--- src/rtl/sr_latch_driver_if.sv ---
// Command handshake between a requester and the SR latch driver.
// The requester uses the master side; the driver uses the slave side.
interface sr_latch_driver_if;
    logic cmd_valid;
    logic cmd_set;
    logic cmd_ready;
    logic done;
    logic err;
    logic q_state;

    modport master (
        output cmd_valid,
        output cmd_set,
        input  cmd_ready,
        input  done,
        input  err,
        input  q_state
    );

    modport slave (
        input  cmd_valid,
        input  cmd_set,
        output cmd_ready,
        output done,
        output err,
        output q_state
    );
endinterface

--- src/rtl/sr_latch_driver.sv ---
// Drives a cross-coupled NAND SR latch with timed active-low pulses, then
// verifies the latch through synchronized q/qbar readback.
module sr_latch_driver #(
    parameter int unsigned PULSE_CYCLES  = 4,
    parameter int unsigned SETTLE_CYCLES = 2
) (
    input  logic               clk,
    input  logic               reset,
    sr_latch_driver_if.slave   cmd,
    output logic               sbar,
    output logic               rbar,
    input  logic               q_in,
    input  logic               qbar_in
);

    localparam int unsigned CNT_W = 8;

    typedef enum logic [1:0] {
        IDLE   = 2'd0,
        PULSE  = 2'd1,
        SETTLE = 2'd2,
        CHECK  = 2'd3
    } state_t;

    state_t           state;
    logic [CNT_W-1:0] cnt;
    logic             cmd_set_q;
    logic [1:0]       q_sync;
    logic [1:0]       qbar_sync;
    logic             readback_ok;

    // Two-flop synchronizers for the asynchronous latch readback.
    always_ff @(posedge clk or posedge reset) begin
        if (reset) begin
            q_sync    <= 2'b00;
            qbar_sync <= 2'b00;
        end else begin
            q_sync    <= {q_sync[0], q_in};
            qbar_sync <= {qbar_sync[0], qbar_in};
        end
    end

    assign readback_ok = (q_sync[1] == cmd_set_q) && (qbar_sync[1] == ~cmd_set_q);

    // Only one of sbar/rbar is ever loaded low, and only on entry to PULSE,
    // so the pair can never be 0 together.
    always_ff @(posedge clk or posedge reset) begin
        if (reset) begin
            state         <= IDLE;
            cnt           <= '0;
            cmd_set_q     <= 1'b0;
            sbar          <= 1'b1;
            rbar          <= 1'b1;
            cmd.cmd_ready <= 1'b1;
            cmd.done      <= 1'b0;
            cmd.err       <= 1'b0;
            cmd.q_state   <= 1'b0;
        end else begin
            cmd.done <= 1'b0;
            cmd.err  <= 1'b0;
            case (state)
                IDLE: begin
                    if (cmd.cmd_valid) begin
                        state         <= PULSE;
                        cmd_set_q     <= cmd.cmd_set;
                        cnt           <= CNT_W'(PULSE_CYCLES - 1);
                        sbar          <= ~cmd.cmd_set;
                        rbar          <= cmd.cmd_set;
                        cmd.cmd_ready <= 1'b0;
                    end
                end
                PULSE: begin
                    if (cnt == '0) begin
                        state <= SETTLE;
                        sbar  <= 1'b1;
                        rbar  <= 1'b1;
                        cnt   <= CNT_W'(SETTLE_CYCLES - 1);
                    end else begin
                        cnt <= cnt - CNT_W'(1);
                    end
                end
                SETTLE: begin
                    // done/err/q_state become visible in the CHECK cycle.
                    if (cnt == '0) begin
                        state    <= CHECK;
                        cmd.done <= 1'b1;
                        if (readback_ok) begin
                            cmd.q_state <= cmd_set_q;
                        end else begin
                            cmd.err <= 1'b1;
                        end
                    end else begin
                        cnt <= cnt - CNT_W'(1);
                    end
                end
                CHECK: begin
                    state         <= IDLE;
                    cmd.cmd_ready <= 1'b1;
                end
                default: begin
                    state         <= IDLE;
                    sbar          <= 1'b1;
                    rbar          <= 1'b1;
                    cmd.cmd_ready <= 1'b1;
                end
            endcase
        end
    end

endmodule

--- src/flat_wrapper.sv ---
// flat-port wrapper written by rule: the top's interface ports become plain ports
module sr_latch_driver_flat 
#(
    parameter int unsigned PULSE_CYCLES  = 4,
    parameter int unsigned SETTLE_CYCLES = 2
)
  (clk, reset, sbar, rbar, q_in, qbar_in, cmd_cmd_valid, cmd_cmd_set, cmd_cmd_ready, cmd_done, cmd_err, cmd_q_state);
  sr_latch_driver_if cmd_i ();
  input  logic clk;
  input  logic reset;
  output logic sbar;
  output logic rbar;
  input  logic q_in;
  input  logic qbar_in;
  input wire logic [$bits(cmd_i.cmd_valid)-1:0] cmd_cmd_valid;
  input wire logic [$bits(cmd_i.cmd_set)-1:0] cmd_cmd_set;
  output wire logic [$bits(cmd_i.cmd_ready)-1:0] cmd_cmd_ready;
  output wire logic [$bits(cmd_i.done)-1:0] cmd_done;
  output wire logic [$bits(cmd_i.err)-1:0] cmd_err;
  output wire logic [$bits(cmd_i.q_state)-1:0] cmd_q_state;
  assign cmd_i.cmd_valid = cmd_cmd_valid;
  assign cmd_i.cmd_set = cmd_cmd_set;
  assign cmd_cmd_ready = cmd_i.cmd_ready;
  assign cmd_done = cmd_i.done;
  assign cmd_err = cmd_i.err;
  assign cmd_q_state = cmd_i.q_state;
  sr_latch_driver #(.PULSE_CYCLES(PULSE_CYCLES), .SETTLE_CYCLES(SETTLE_CYCLES)) u_core (.clk(clk), .reset(reset), .cmd(cmd_i), .sbar(sbar), .rbar(rbar), .q_in(q_in), .qbar_in(qbar_in));
endmodule
--- config.mk ---
export PLATFORM = ihp-sg13g2
export DESIGN_NAME = sr_latch_driver_flat
export DESIGN_NICKNAME = d
export VERILOG_FILES = /design/src/rtl/sr_latch_driver_if.sv /design/src/rtl/sr_latch_driver.sv /design/src/flat_wrapper.sv
export SDC_FILE = /design/constraint.sdc
export NUM_CORES = 1
export LEC_CHECK = 0
export BUFFER_PORTS_ARGS = -buffer_cell sg13g2_buf_2
export CORE_MARGIN = 17
export CORE_UTILIZATION = 50
export CTS_CLUSTER_DIAMETER = 60
export DETAILED_ROUTE_END_ITERATION = 8
export GPL_ROUTABILITY_DRIVEN = 0
export HOLD_SLACK_MARGIN = 0.06
export PLACE_DENSITY = 0.84
export SYNTH_ARGS = -nofsm -noshare
export SYNTH_HDL_FRONTEND = slang
export SYNTH_SLANG_ARGS = --single-unit
--- constraint.sdc ---
create_clock -name clk -period 1.35 [get_ports clk]
set_clock_uncertainty 0.2 [all_clocks]
set_input_delay 0.135 -clock clk [delete_from_list [all_inputs] [get_ports clk]]
set_output_delay 0.135 -clock clk [all_outputs]
set_load 0.05 [all_outputs]
* Yosys cells after proc, flatten, opt, wreduce, memory -nomap -nowiden
Cells that the tools add are included.
** Word-level totals
- Output and inout bits :: 6
- Register bits after elaboration :: 21
- Input bits :: 6
** Operators by class
- Reduce and logical (&&, ||, !) cells :: 12
- Bitwise gates (word level) :: 2
- Muxes and demuxes :: 20
- Add/subtract/negate cells :: 1
- Equality and inequality tests :: 9
** Operators by type and width (number)
- 8-bit 2-to-1 mux :: 3
- 8-bit case mux with 3 select lines :: 1
- 3-bit AND reduction :: 4
- 1-bit 2-to-1 mux :: 9
- 8-bit logical NOT :: 1
- 2-bit case mux with 4 select lines :: 1
- 8-bit by 1-bit subtractor with 8-bit output (second input constant) :: 1
- 2-bit 2-to-1 mux :: 3
- 1-bit case mux with 2 select lines :: 3
- 2-bit equality test (second input constant) :: 2
- 2-bit by 1-bit inequality test with 1-bit output (second input constant) :: 2
- 2-bit inequality test (second input constant) :: 2
- 2-bit AND reduction :: 2
- 2-bit nonzero test :: 2
- 3-bit nonzero test :: 1
- 1-bit equality test :: 2
- 2-bit by 1-bit equality test with 1-bit output (second input constant) :: 1
- 2-bit logical NOT :: 1
- 1-bit inverter :: 2
- 1-bit logical AND :: 1

* Logic depth before layout (Yosys ltp)
- Depth in word-level cells :: 6
- Mapped depth :: 6
- Gate-level depth less buffers :: 5

* Least setup slack after synthesis
OpenSTA, ideal clock, no wires.
- Path kind :: reg-to-reg
- From :: reg u_core.cnt[0]
- To :: reg u_core.cnt[1]
- Path slack :: 0.069 ns
- Setup time :: 0.126 ns
- Path buffers :: 1
- Data arrival time :: 0.955 ns
- Stages on the path, launching flop included :: 6
- Data required time :: 1.024 ns
- Cell sequence :: dfrbpq_1 -> buf_16 -> nor3_2 -> nand3_1 -> a221oi_1 -> a21oi_1
** Between the ends
- Longest elaborated chain between the ends :: 3
- Elaborated cells between the ends (all ways) :: 7
- Those cells by class :: 1 x add/sub; 1 x eq/ne; 3 x mux; 2 x reduce/logical
** Ends and longest elaborated chain
- from (decl) :: line sr_latch_driver.sv:26 : logic [CNT_W-1:0] cnt;
- from (signal assigned) :: line sr_latch_driver.sv:66 : cnt <= CNT_W'(PULSE_CYCLES - 1);
- from (signal assigned) :: line sr_latch_driver.sv:77 : cnt <= CNT_W'(SETTLE_CYCLES - 1);
- from (signal assigned) :: line sr_latch_driver.sv:79 : cnt <= cnt - CNT_W'(1);
- 8-bit by 1-bit subtractor with 8-bit output / 8-bit logical NOT (equally long branches)
- 8-bit 2-to-1 mux (tied with other cells) :: line sr_latch_driver.sv:84 : if (cnt == '0) begin
- 8-bit case mux with 3 select lines / 3-bit AND reduction (equally long branches)
Several ways; a longest one is shown, not always the timed one. The select of a mux whose other input is x is not followed.
A chain may end at the register's enable or synchronous reset.

* Worst setup path in the final report
- From :: reg u_core.state[0]
- To :: reg u_core.cnt[3]
** Between the ends
- Longest elaborated chain between the ends :: 3
- Elaborated cells between the ends (all ways) :: 8
- Those cells by class :: 4 x eq/ne; 1 x mux; 3 x reduce/logical
** Ends and longest elaborated chain
- from (decl) :: line sr_latch_driver.sv:25 : state_t state;
- from (signal assigned) :: line sr_latch_driver.sv:49 : state <= IDLE;
- from (signal assigned) :: line sr_latch_driver.sv:64 : state <= PULSE;
- from (signal assigned) :: line sr_latch_driver.sv:74 : state <= SETTLE;
- 2-bit equality test (tied with other cells) :: line sr_latch_driver.sv:61 : case (state)
- 2-bit inequality test (no line) / 3-bit nonzero test (equally long branches)
- 3-bit AND reduction (no line)
Several ways; a longest one is shown, not always the timed one.

==> qor.yml <==
cts:
  htree_num_levels: 2
  clkLatencyLatePin_ns: 0.19
  tritoncts.num_buffers: 5
  tritoncts: "done"
  cts.sinks: 21
  cts-root-to-sink-buffers: 2
  cts_setup_buffers: 0
  post_cts_resized: 0
  clk_pin_slew_worst_paths_ns: 0.08
  cts_root_buffer: "buf_2"
die:
  num_tap_cells: 0
  start_util: 0.542
  die-height_um: 99.0
  die_width_um: 99.0
  boundaryPins: 12
  die_area_mm2: 0.00979
  core-area_mm2: 0.00389
  core.rowCount: 16
logic_synthesis:
  post_synth_mux_area_share: 0.0172
  syn-mean-instance-area_um2: 16.6
  postSynthNetCount: 133
  combinational_family_with_the_most_area_after_synthesis: "simple AND/OR/NAND/NOR gates"
  mappedNetlistArea_mm2: 0.00211
  mapped_cells: 127
  synth-compound-area-share: 0.180
  yosys_warnings: 1
  synth.yosys.seq_area_share: 0.488
  fraction_of_the_mapped_netlist_area_in_simple_logic_gates: 0.218
  flops_latches_synth: 21
  ys_types: 24
  yosys.area_share.xor_xnor: 0.0138
critical_path:
  critPathRequiredTime_ns: 1.23
  reg2reg_setup_slack_ns: 0.09
  reg2reg_depth: 7
  timing.critical_path.arrival_ns: 1.14
  critical_path.reg2reg.startpoint: "u_core.state[0]$_DFFE_PP0P_"
  crit_path_start_kind: "flip-flop"
  critical_path_peak_fanout: 7
  critPathKind: "reg2reg"
  crit-reg2reg-capture: "u_core.cnt[3]$_DFFE_PP0P_"
  timing.critical_path.to_type: "flip-flop"
sta:
  setup-violations-final: 0
  drv_fanout: 0
  max_clock_freq_mhz: 793
  grt_setup_unrepaired: "no"
  slew_headroom: 0.901
  fin_ws_ns: 0.0891
  final_min_period_over_clock_period: 0.934
  period_minus_slack_ns: 1.26
  hold_slack_ns: 0.104
  fin_tns_setup_ns: 0
  finalHoldViolations: 0
  final_report_max_slew_violation_count: 0
  worstMarginPinSlew_ns: 0.249
routing:
  drtPass1Iterations: 4
  viasPerCell: 6.79
  drt_drc_violations_left: 0
  first_iter_violations: 110
  ant_nets: 0
  via_count: 1106
  routedWlPerCell_um: 23.3
  wirelength_mm: 3.79
grt:
  grt_pass1_vias: 1092
  grt_antenna_before_repair: 0
  grt_pass1_wl_mm: 6.50
  track_usage: 0.0608
  globalRouteOverflowTotal: 0
  pin_count_of_the_biggest_net_entering_global_routing: 9
cells_and_area:
  num_antenna_cells: 0
  final_cell_mix: "dfrbpq_1, buf_2, nor2_1"
  layout_commonest_cell: "dfrbpq_1"
  fillers: 204
  layout-area-overhead-vs-synth_pct: 12.5
  final-instance-count-excl-fill: 163
  final_layout_size_suffix_gt1_frac: 0.129
  postLayoutCellArea_mm2: 0.00237
  numnets_final: 168
hold_path:
  timing.hold.worst_path_depth: 2
  hold_path_end: "u_core.cmd.q_state$_DFFE_PP0P_"
  hold_class: "reg2reg"
  min-delay-start: "u_core.cmd.q_state$_DFFE_PP0P_"
outcome:
  status: "finished clean"
pwr:
  p_per_area_mw_per_mm2: 990
  power.static_leakage_uw: 0.109
  ir_worst_vdd_uv: 11000
placement:
  placement.cell_area_mm2: 0.00220
  worst_case_setup_slack_after_placement_ns: 0.147
  placed_cells: 148
  hpwl_reported_at_the_end_of_detailed_placement_mm: 2.69
  place.port_buffers: 11
flow_run:
  cap_viol_max_count: 0
[Yosys cell counts]
library cell,n,area share
dfrbpq_1,21,0.49
nor2_1,15,0.052
o21ai_1,14,0.060
a21oi_1,13,0.056
inv_1,10,0.026
nand2b_1,8,0.034
a221oi_1,6,0.041
nand2_1,4,0.014
nand4_1,4,0.021
nor2b_1,4,0.017
nor3_1,4,0.017
a22oi_1,3,0.015
buf_8,3,0.034
nand3_1,3,0.013
nor4_1,3,0.015
mux2_1,2,0.017
nor3_2,2,0.015
xor2_1,2,0.014
a21oi_2,1,0.0069
buf_1,1,0.0034
buf_16,1,0.021
or2_1,1,0.0043
or4_1,1,0.0069
or4_2,1,0.0077
[cell type report]
cell class | count | area [µm²] | share of cell area
clock buffer | 5 | 45.4 | 0.0191
clock inverter | 3 | 16.3 | 0.00688
inverter | 10 | 54.4 | 0.0229
multi-input combinational | 91 | 904 | 0.381
sequential | 21 | 1030 | 0.433
timing repair buffer | 33 | 325 | 0.137
[critical path: stages (launching register included)]
cell and delay, ns:
dfrbpq_1 0.26, buf_2 0.14, buf_1 0.18, buf_1 0.13, nand2_1 0.06, a21oi_1 0.08, a221oi_1 0.05, nand2_1 0.04
[layer usage]
layer,routed length [µm],vias up,global-route usage
Metal5,0,-,0
Metal4,299,0,0.00562
Metal3,1540,64,0.0866
Metal2,1950,502,0.161
Metal1,-,540,-
[per-stage QoR]
step	power (µW)	utilization
after floorplan	1970	-
after global placement	2060	0.565
after detailed placement	2100	0.565
after CTS	2320	0.610
after global routing	2480	0.610
final	2350	0.610
[sequential cells by signal, indices dropped and copies added, names as in the netlist]
register	flops
u_core.cnt	8
u_core.q_sync	2
u_core.qbar_sync	2
u_core.state	2
u_core.cmd.cmd_ready	1
u_core.cmd.done	1
u_core.cmd.err	1
u_core.cmd.q_state	1
u_core.cmd_set_q	1
u_core.rbar	1
u_core.sbar	1
[timing repair]
item	CTS	global route
setup endpoints to repair	0	0
hold buffers	7	0
endpoints found under the hold margin	13	0
[cells by family (layout without fill, tap and decap cells)]
| group | count (synthesis) | in the layout |
|---|---|---|
| flops | 21 | 21 |
| mux | 2 | 2 |
| xor+xnor | 2 | 2 |
| buf+inv | 15 | 51 |
| compound gates | 37 | 37 |
| simple gates | 50 | 50 |
[report_power, final]
part	switching, µW	internal (µW)
logic	580	351
registers	117	1080
clock network	138	80.9
[worst max path at each step]
| stage | from | to | slack [ns] |
|---|---|---|---|
| 4_1_cts | u_core.cnt[6]$_DFFE_PP0P_ | u_core.rbar$_DFFE_PP1P_ | 0.12 |
| 2_1_floorplan | u_core.cnt[0]$_DFFE_PP0P_ | u_core.cnt[1]$_DFFE_PP0P_ | 0.07 |
| 5_1_grt | u_core.cnt[6]$_DFFE_PP0P_ | u_core.cnt[1]$_DFFE_PP0P_ | 0.005 |
| 3_3_place_gp | u_core.state[0]$_DFFE_PP0P_ | u_core.cnt[3]$_DFFE_PP0P_ | 0.16 |
| 3_5_place_dp | u_core.cnt[1]$_DFFE_PP0P_ | u_core.cnt[7]$_DFFE_PP0P_ | 0.15 |
| 6_report | u_core.state[0]$_DFFE_PP0P_ | u_core.cnt[3]$_DFFE_PP0P_ | 0.09 |
No activity file was read; power rests on OpenSTA's default activity.
